==> src/rtl/irq_pkg.sv <==
// Shared definitions for the interrupt request-capture stage.
//   N_IRQ     : number of request lines (matches the 8-to-3 encoder input width)
//   IDX_W     : width of a line index, clog2(N_IRQ)
//   irq_vec_t : one bit per request line
//   irq_idx_t : index of one request line
package irq_pkg;

  localparam int N_IRQ = 8;
  localparam int IDX_W = 3;

  typedef logic [N_IRQ-1:0] irq_vec_t;
  typedef logic [IDX_W-1:0] irq_idx_t;

endpackage

==> src/rtl/sync_ff_chain.sv <==
// Multi-bit flip-flop synchroniser. Each bit is an independent
// chain of STAGES flops, and the bits are not treated as a coherent bus.
// Ports:
//   clk   : destination clock
//   rst   : synchronous active-high reset, clears every stage
//   d     : asynchronous input bits
//   q     : synchronised bits (last stage of each chain)
module sync_ff_chain #(
  parameter int WIDTH  = 8,
  parameter int STAGES = 2
) (
  input  logic             clk,
  input  logic             rst,
  input  logic [WIDTH-1:0] d,
  output logic [WIDTH-1:0] q
);

  logic [WIDTH-1:0] stage_q [STAGES];

  always_ff @(posedge clk) begin
    if (rst) begin
      for (int i = 0; i < STAGES; i++) begin
        stage_q[i] <= '0;
      end
    end else begin
      stage_q[0] <= d;
      for (int i = 1; i < STAGES; i++) begin
        stage_q[i] <= stage_q[i-1];
      end
    end
  end

  assign q = stage_q[STAGES-1];

endmodule

==> src/rtl/irq_request_latch.sv <==
// Request-capture stage in front of the 8-to-3 priority encoder.
// Synchronises the raw interrupt lines, latches edge- or level-type
// requests into a pending register, and presents the masked pending
// vector to the encoder. The encoder's winning index comes back with an
// acknowledge that clears the corresponding pending bit.
// Ports:
//   clk, rst   : clock and synchronous active-high reset
//   irq_in     : asynchronous request lines, active high
//   edge_mode  : per line, 1 = rising-edge triggered, 0 = level triggered
//   mask       : per line, 1 = hidden from pend_out (still pending)
//   pend_out   : registered pending & ~mask, feeds the encoder
//   irq_valid  : registered OR of pend_out
//   ack        : one-cycle service pulse for line ack_code
//   ack_code   : index being acknowledged, meaningful only with ack=1
//   ack_err    : one-cycle pulse, ack named a line not visible in pend_out
//   ovf        : sticky per line, a new edge arrived while already pending
//   clr_ovf    : clears all ovf bits
//
// Handshake: there is no ready/back-pressure. irq_valid=1 advertises that
// pend_out holds at least one request. The consumer answers with a single
// ack cycle naming the line it serviced. An ack is accepted only if that
// line is set in the currently registered pend_out. Otherwise it is
// flagged on ack_err and has no effect on state.
module irq_request_latch
  import irq_pkg::*;
#(
  parameter int SYNC_STAGES = 2
) (
  input  logic       clk,
  input  logic       rst,
  input  logic [7:0] irq_in,
  input  logic [7:0] edge_mode,
  input  logic [7:0] mask,
  output logic [7:0] pend_out,
  output logic       irq_valid,
  input  logic       ack,
  input  logic [2:0] ack_code,
  output logic       ack_err,
  output logic [7:0] ovf,
  input  logic       clr_ovf
);

  irq_vec_t s;
  irq_vec_t s_d;
  irq_vec_t pending;
  irq_vec_t rise;
  irq_vec_t set_vec;
  irq_vec_t clr_vec;
  irq_vec_t pending_next;
  irq_vec_t ovf_next;
  irq_vec_t visible_next;

  sync_ff_chain #(
    .WIDTH  (N_IRQ),
    .STAGES (SYNC_STAGES)
  ) u_sync (
    .clk (clk),
    .rst (rst),
    .d   (irq_in),
    .q   (s)
  );

  always_comb begin
    rise    = s & ~s_d;
    set_vec = (edge_mode & rise) | (~edge_mode & s);

    clr_vec = '0;
    if (ack && pend_out[ack_code]) begin
      clr_vec[ack_code] = 1'b1;
    end

    // A set in the same cycle as the clear wins, so a request that
    // lands during its own acknowledge is not lost.
    pending_next = set_vec | (pending & ~clr_vec);

    // An overflow is a new edge on a line that is pending and not being
    // cleared. A fresh overflow beats clr_ovf in the same cycle.
    ovf_next = (edge_mode & rise & pending & ~clr_vec)
             | (ovf & {N_IRQ{~clr_ovf}});

    visible_next = pending_next & ~mask;
  end

  always_ff @(posedge clk) begin
    if (rst) begin
      s_d       <= '0;
      pending   <= '0;
      pend_out  <= '0;
      irq_valid <= 1'b0;
      ack_err   <= 1'b0;
      ovf       <= '0;
    end else begin
      s_d       <= s;
      pending   <= pending_next;
      pend_out  <= visible_next;
      irq_valid <= |visible_next;
      ack_err   <= ack & ~pend_out[ack_code];
      ovf       <= ovf_next;
    end
  end

endmodule

==> config.mk <==
export PLATFORM = ihp-sg13g2
export DESIGN_NAME = irq_request_latch
export DESIGN_NICKNAME = d
export VERILOG_FILES = /design/src/rtl/irq_pkg.sv /design/src/rtl/sync_ff_chain.sv /design/src/rtl/irq_request_latch.sv
export SDC_FILE = /design/constraint.sdc
export NUM_CORES = 1
export LEC_CHECK = 0
export BUFFER_PORTS_ARGS = -buffer_cell sg13g2_buf_2
export CAP_MARGIN = 20
export CORE_MARGIN = 18
export CORE_UTILIZATION = 48
export DETAILED_ROUTE_END_ITERATION = 6
export PLACE_DENSITY_LB_ADDON = 0.08
export SYNTH_ARGS = -nofsm -noshare
export SYNTH_HDL_FRONTEND = slang
export SYNTH_SLANG_ARGS = --single-unit
==> constraint.sdc <==
create_clock -name clk -period 0.9 [get_ports clk]
set_clock_uncertainty 0.05 [all_clocks]
set_input_delay 0 -clock clk [delete_from_list [all_inputs] [get_ports clk]]
set_output_delay 0 -clock clk [all_outputs]
set_load 0.005 [all_outputs]
After elaboration in Yosys (flattened, before gate mapping)
Memory sizes are Yosys's and may differ from the RTL's. Cells that the tools add are included. W data, S select, Z words.

Bits in registers: 34. Bits in writable memories: 16. Input bits: 31. Output and inout port bits: 18. Logic and storage cells: 42. Memories kept: 1.

Memories: u_sync.stage_q (words 2, bits a word 8, rd ports 2, clocked after Yosys merged registers in 0, wr ports 2, RTL line sync_ff_chain.sv:18) `logic [WIDTH-1:0] stage_q [STAGES];`.

$lt $le $gt $ge: 2. Mux-type cells: 10. Bitwise operators: 20. Reductions and logical operators: 3.

Operator list (number): $and A8 B8 Y8 (8); $not A8 Y8 (4); $mux W8 (3); $or A8 B8 Y8 (3); $reduce_or A8 Y1 (1); $mux W1 (5); $lt A3 B4 Y1 const B (1); $bmux W1 S3 (1); $demux W1 S3 (1); $ge A3 B1 Y1 const B (1); $logic_and A1 B1 Y1 (2); $not A1 Y1 (2); $or A1 B1 Y1 (2); $and A1 B1 Y1 (1).

Depth between registers and ports, before layout
Gate-level depths: netlist of run 1.

Depth in word-level cells: 10. Depth in mapped cells: 6. Depth with buffers taken out: 5.

Cells and area by module
A second synthesis of run 1 with hierarchy kept.

Cell total of the unflattened synthesis: 194. Area total of the unflattened synthesis: 3939.1 µm².

Modules (own cells, without submodules): irq_request_latch (times used 1, cells each 152, area each 2863.1 µm², sequential area each 1665.6 µm²); sync_ff_chain (times used 1, cells each 42, area each 1075.9 µm², sequential area each 783.8 µm²).

Worst setup path after synthesis of run 1
No wires, ideal clock.

Kind: register to register. Start point: register pend_out[7]. End point: register irq_valid. Data arrival time: 0.684 ns. Data required time: 0.723 ns. Slack: 0.039 ns. Stages on the path, launching flop included: 6. Path through: dfrbpq_1 nand3_1 o21ai_1 o21ai_1 nor4_1 a21oi_1.

Longest elaborated chain between the ends: 9.

RTL lines: start: declaration (RTL line irq_request_latch.sv:34) `output logic [7:0] pend_out,`; start signal: assignment (RTL line irq_request_latch.sv:95) `pend_out <= visible_next;`; $bmux W1 S3 (RTL line irq_request_latch.sv:68) `if (ack && pend_out[ack_code]) begin`; $mux W1 (not written as such) (RTL line irq_request_latch.sv:68); $logic_and A1 B1 Y1 (RTL line irq_request_latch.sv:68); $mux W8 (RTL line irq_request_latch.sv:68); $not A8 Y8 (RTL line irq_request_latch.sv:74) `pending_next = set_vec | (pending & ~clr_vec);`; $and A8 B8 Y8 (RTL line irq_request_latch.sv:74); $or A8 B8 Y8 (RTL line irq_request_latch.sv:74); $and A8 B8 Y8 (RTL line irq_request_latch.sv:81) `visible_next = pending_next & ~mask;`; $reduce_or A8 Y1 (RTL line irq_request_latch.sv:96) `irq_valid <= |visible_next;`; end signal: assignment (RTL line irq_request_latch.sv:96); end: declaration (RTL line irq_request_latch.sv:35) `output logic irq_valid,`.

No other way between the ends. The select of a mux whose other input is x is not followed. A chain may end at the register's enable or synchronous reset.

Final worst setup path of run 1
Start point: input port edge_mode[7]. End point: register irq_valid.

Longest elaborated chain between the ends: 6. Elaborated cells between the ends (all ways): 7. Those cells by class: bitwise: 6; reduce/logical: 1.

RTL lines: start: declaration (RTL line irq_request_latch.sv:32) `input logic [7:0] edge_mode,`; $not A8 Y8 (RTL line irq_request_latch.sv:65) `set_vec = (edge_mode & rise) | (~edge_mode & s);`; $and A8 B8 Y8 (RTL line irq_request_latch.sv:65); $or A8 B8 Y8 (*) (RTL line irq_request_latch.sv:65); $or A8 B8 Y8 (*) (RTL line irq_request_latch.sv:74); $and A8 B8 Y8 (*) (RTL line irq_request_latch.sv:81); $reduce_or A8 Y1 (*) (RTL line irq_request_latch.sv:96).

Every way passes the cells marked *; elsewhere a longest branch is shown, timed or not.

==> impl_metrics.toml, run 1 <==
[logic_synthesis]
syn_inst = 188
synth.area.top_cells = "dfrbpq_1 64%, nor2b_1 8.3%, nand3b_1 6.6%, nand2_1 4.9%, o21ai_1 4.2%"
synthTopCellsByCount = "50 x dfrbpq_1, 35 x nor2b_1, 26 x nand2_1"
synth_cell_type_count = 23
synth_top_area_share_pct = 63.7
synthesis.area_um2 = 3840
ys_ff_latch = 50
synth_area_per_cell_um2 = 20.4
synth.most_common_cell = "dfrbpq_1"
ys_seq_area_share_pct = 63.7
yosys.area.top_type = "dfrbpq_1"
yosysWarnings = 1
synthFlopType = "dfrbpq_1"

[worst_setup_path]
crit_chain = "dlygate4sd3_1 > buf_2 > nand2_1 > nand3b_1 > nand4_1 > nor4_2 > a21oi_1"
required_ns = 0.96
endpoint_kind = "register"
worst-path-max-fanout = 2
criticalPathCategory = "primary input to register"
slowest_stage = "dlygate4sd3_1"
arrival_ns = 0.98
max_stage_delay_ns = 0.36
worstSetupStartpointType = "primary input"

[floorplanning]
nWellTaps = 0
coreArea_um2 = 7720
start_util_pct = 49.8
io_pins = 49
die_y_um = 125
num_rows = 23
dieWidth_um = 125
die_area_um2 = 15700

[timing]
setup_violations = 1
layout_setup_ws_ns = -0.0167
hold_viol = 0
fin_setup_tns_ns = -0.0167
slew_viol_final = 0
fmax_ghz = 1.09
whs_ns = 0.0936
min_period_over_period_pct = 102
maxSlewHeadroom_pct = 90.1
drv_fanout = 0
rsz0062_at_grt = "true"
layout_min_cycle_time_ns = 0.917
tightest_slew_ns = 0.249

[placed_design]
place_worst_setup_slack_ns = -0.0222
gp_congestion = 0.473
dp_cells = 302
placed_cell_area_um2 = 4700
hpwl_um = 5110
io_buffers = 48

[layout]
n_fill_cell = 364
utilization_pct = 69.8
finalNonFillerCells = 346
multi_input_area_um2 = 1320
nets = 373
stdcell_area_um2 = 5390
antenna_cells = 0
drive_gt1_share_pct = 19.9
register_area_um2 = 2450
area_delta_synth_final_pct = 40.2

[pwr]
vdd_ir_drop_max_mv = 11.1
finalPower_mw = 4.30
power_density_nw_per_um2 = 799
leakagePower_nw = 178

[clock_tree]
cts_buffer_depth = 2
cts_made_buffers = 9
root_buffer = "buf_4"
cts.sinks = 50
htree_levels = 3
cts_tree = "done"
clk_pin_slew_ns = 0.05
clock_latency_ns = 0.23

[detailed_routing]
wl_per_cell_um = 19.6
routed.top_layer = "Metal4"
wl_um = 6770
first_pass_iters = 4
vias = 1602
drt_iter0_markers = 52
drtAntennaViolNets = 0
drc = 0
avgViaCountPerCell = 4.63
metal3_length_um = 2690
metal2_length_um = 3950
wl_metal4_um = 126

[grt]
grt_pass1_wl_um = 10800
grt_overflow_total = 0
antenna_found_initial = 0
grt_max_degree = 9
grt_pass1_vias = 1744
grt.total_usage_pct = 6.32

[outcome]
status = "finished with violations"
violations = "negative setup slack"

[job]
drv_cap = 0

[min_path]
hold_class = "primary input to register"
==> what timing repair did <==
item / in CTS / in global routing
pin swaps: 0 / 5
cloned: 0 / 0
hold buffers: 28 / 0
gates resized for setup: 1 / 8
hold endpoints to repair: 36 / 0
endpoints found under the setup margin: 1 / 8
setup buffers: 0 / 2
==> cell usage in the layout (no fill, tap or decap), drive strengths merged <==
cell type,n
nor3,1
nand2,26
dfrbpq,50
mux4,2
nand3b,20
buf,81
nor4,3
and2,1
tiehi,50
nor2b,35
inv,8
nor2,5
nand4,3
nand3,2
a21oi,9
nand2b,3
dlygate4sd3,28
o21ai,18
mux2,1
==> worst max-delay path, delay by kind of cell <==
family	cells	cell delay, ns
and+or+nand+nor	4	0.46
buffers and inverters	2	0.44
AOI/OAI and AO/OA	1	0.08
==> report_power, final <==
group	switching, mW	total, mW	internal (mW)
Sequential	0.0191	3.10	3.08
Clock	0.474	0.863	0.388
Combinational	0.137	0.337	0.200
Total	0.631	4.30	3.67
==> layout make-up <==
cell class / instances / share of cell area [%]
Sequential cell: 50 / 45.5
Multi-Input combinational cell: 129 / 24.5
Timing Repair Buffer: 100 / 20.0
Tie cell: 50 / 6.74
Clock buffer: 9 / 2.43
Clock inverter: 6 / 0.606
Inverter: 2 / 0.202
==> per-layer routing <==
layer / up-vias / track usage (%)
Metal2: 643 / 17.5
Metal4: 0 / 0
Metal5: - / 0
Metal3: 18 / 8.89
Metal1: 941 / -
==> registers in the layout (all words and copies together), names as in the netlist <==
signal          flops
ack_err             1
irq_valid           1
ovf                 8
pend_out            8
pending             8
s_d                 8
u_sync.stage_q     16
==> kinds of logic (layout without fill, tap and decap cells) <==
kind of cell	count (synthesis)	in the layout	share of synthesized area, %
buffers and inverters	8	117	2.93
muxes	3	3	2.46
and+or+nand+nor	99	99	24.3
DFF	50	50	63.7
other	1	50	0.189
AOI/OAI and AO/OA	27	27	6.37
==> worst paths after layout <==
kind,to,slack (ns),from,cells after the start
min,ack_err,0.09,ack_code[1],4
max,irq_valid,-0.02,edge_mode[7],7
max reg2reg,irq_valid,-0.01,s_d[0],5
min reg2reg,u_sync.stage_q[0][12],0.21,u_sync.stage_q[0][4],1
Note: power is estimated with default switching activity, not from simulation.
==> inputs of run 2 (changes only) <==
--- a/config.mk
+++ b/config.mk
@@ -8,7 +8,8 @@
 export BUFFER_PORTS_ARGS = -buffer_cell sg13g2_buf_2
 export CAP_MARGIN = 20
 export CORE_MARGIN = 18
-export CORE_UTILIZATION = 48
+export CORE_UTILIZATION = 50
+export CTS_BUF_LIST = sg13g2_buf_4
 export DETAILED_ROUTE_END_ITERATION = 6
 export PLACE_DENSITY_LB_ADDON = 0.08
 export SYNTH_ARGS = -nofsm -noshare
==> run 2 against run 1 <==
The run still ends with negative setup slack unresolved. Sequential share of layout area fell by 0.26 points. Via count rose by 2.6%. Flip-flop and latch count did not move. Sequential power barely moved. Fmax fell by 1.7%. Critical endpoint unchanged. Critical path type is now register to register. Combinational power rose by 2%.
==> impl_metrics.toml, run 2 (synthesis results as in run 1) <==
[grt]
grt_util_metal2_pct = 16.9
grt.total_usage_pct = 6.43
grt_pass1_wl_um = 10900
grt_max_degree = 9
grt_pass1_vias = 1770
metal3_usage_pct = 9.72
grtUsagemetal4_pct = 0
grt_overflow_total = 0
antenna_found_initial = 0
grt_busiest_layer = "Metal2"

[worst_setup_path]
worstSetupStartpointType = "register"
crit_chain = "nand3b_1 > o21ai_1 > nor2_1 > nor4_1 > a21oi_1"
max_stage_delay_ns = 0.21
criticalPathCategory = "register to register"
reg2reg_from = "pend_out[2]"
worst-path-max-fanout = 3
arrival_ns = 0.99
slowest_stage = "dfrbpq_2"
endpoint_kind = "register"
required_ns = 0.96
worst-path-buf-inv = 0
crit_family = "simple AND/OR/NAND/NOR gates"
critPathLaunch = "pend_out[2]"

[layout]
top_register = "u_sync.stage_q"
multi_input_area_um2 = 1310
finalNonFillerCells = 348
final_cell_mix = "51 x buf_2, 50 x tiehi, 49 x dfrbpq_1"
n_fill_cell = 322
register_area_um2 = 2450
utilization_pct = 74.6
antenna_cells = 0
area_delta_synth_final_pct = 41.0
final_common_cell = "buf_2"
stdcell_area_um2 = 5420
largest_register_ffs = 16
nets = 375
drive_gt1_share_pct = 20.4

[clock_tree]
root_buffer = "buf_4"
htree_levels = 3
cts_tree = "done"
clock_latency_ns = 0.23
cts.sinks = 50
cts_buffer_depth = 2
clk_pin_slew_ns = 0.05
cts_made_buffers = 9

[detailed_routing]
first_pass_iters = 4
avgViaCountPerCell = 4.72
vias = 1644
drc = 0
drt_iter0_markers = 61
wl_per_cell_um = 19.5
drtAntennaViolNets = 0
wl_um = 6800

[pwr]
finalPower_mw = 4.31
power_density_nw_per_um2 = 795
leakagePower_nw = 150
vdd_ir_drop_max_mv = 7.27

[placed_design]
io_buffers = 48
dp_cells = 304
hpwl_um = 5100
gp_congestion = 0.504
place_worst_setup_slack_ns = -0.0335
placed_cell_area_um2 = 4730

[floorplanning]
num_rows = 22
dieWidth_um = 124
coreArea_um2 = 7260
die_y_um = 124
nWellTaps = 0
io_pins = 49
start_util_pct = 52.9
die_area_um2 = 15300

[timing]
min_period_over_period_pct = 104
layout_min_cycle_time_ns = 0.932
slew_viol_final = 0
tightest_slew_ns = 0.235
fin_setup_tns_ns = -0.0321
whs_ns = 0.0986
rsz0062_at_grt = "true"
maxSlewHeadroom_pct = 90.6
setup_violations = 1
fmax_ghz = 1.07
layout_setup_ws_ns = -0.0321
drv_fanout = 0
hold_viol = 0

[job]
drv_cap = 0

[min_path]
hp-start = "ack_code[0]"
hold_class = "primary input to register"

[outcome]
violations = "negative setup slack"
status = "finished with violations"
[run 2: cell count changes in the layout (fill, tap and decap cells not counted)]
cell     before  now
a21oi_1       7    8
a21oi_2       2    1
buf_1        21   20
buf_2        50   51
buf_4        10   11
buf_8         0    1
nor3_1        1    0
nor3_2        0    1
nor4_1        0    1
nor4_2        3    2
[run 2: metal layers]
metal   wire (um)  vias to the layer above
Metal2       3760                      677
Metal4        154                        0
Metal1          -                      951
Metal5          0                        -
Metal3       2890                       16
[run 2: where the power goes]
group | switching [mW] | internal [mW]
registers | 0.0193 | 3.08
clock network | 0.470 | 0.388
logic | 0.138 | 0.205
[run 2: area by class of cell]
cell class              count  share of cell area, %
clock inverters             6                  0.603
tie cells                  50                   6.70
repair buffers            102                   20.6
multi-input cells         129                   24.2
inverters                   2                  0.201
clock buffers               9                   2.41
flip-flops and latches     50                   45.2
[run 2: what timing repair did]
action | CTS | global route
gates resized for setup | 2 | 9
hold endpoints to repair | 35 | 0
setup buffers | 0 | 5
pin swaps | 1 | 6
endpoints found under the setup margin | 1 | 8
hold buffers | 28 | 0
[run 2: worst paths after layout]
check | to | slack, ns | cells after the start
worst min register to register | u_sync.stage_q[0][9] | 0.21 | 1
worst max register to register | irq_valid | -0.03 | 5
worst min-delay path | irq_valid | 0.1 | 5
worst max-delay path | irq_valid | -0.03 | 5
[run 2: worst min-delay path, stage by stage]
cell and delay, ns:
buf_2 0.07, nand4_1 0.05, and2_1 0.08, nor4_1 0.05, a21oi_1 0.06
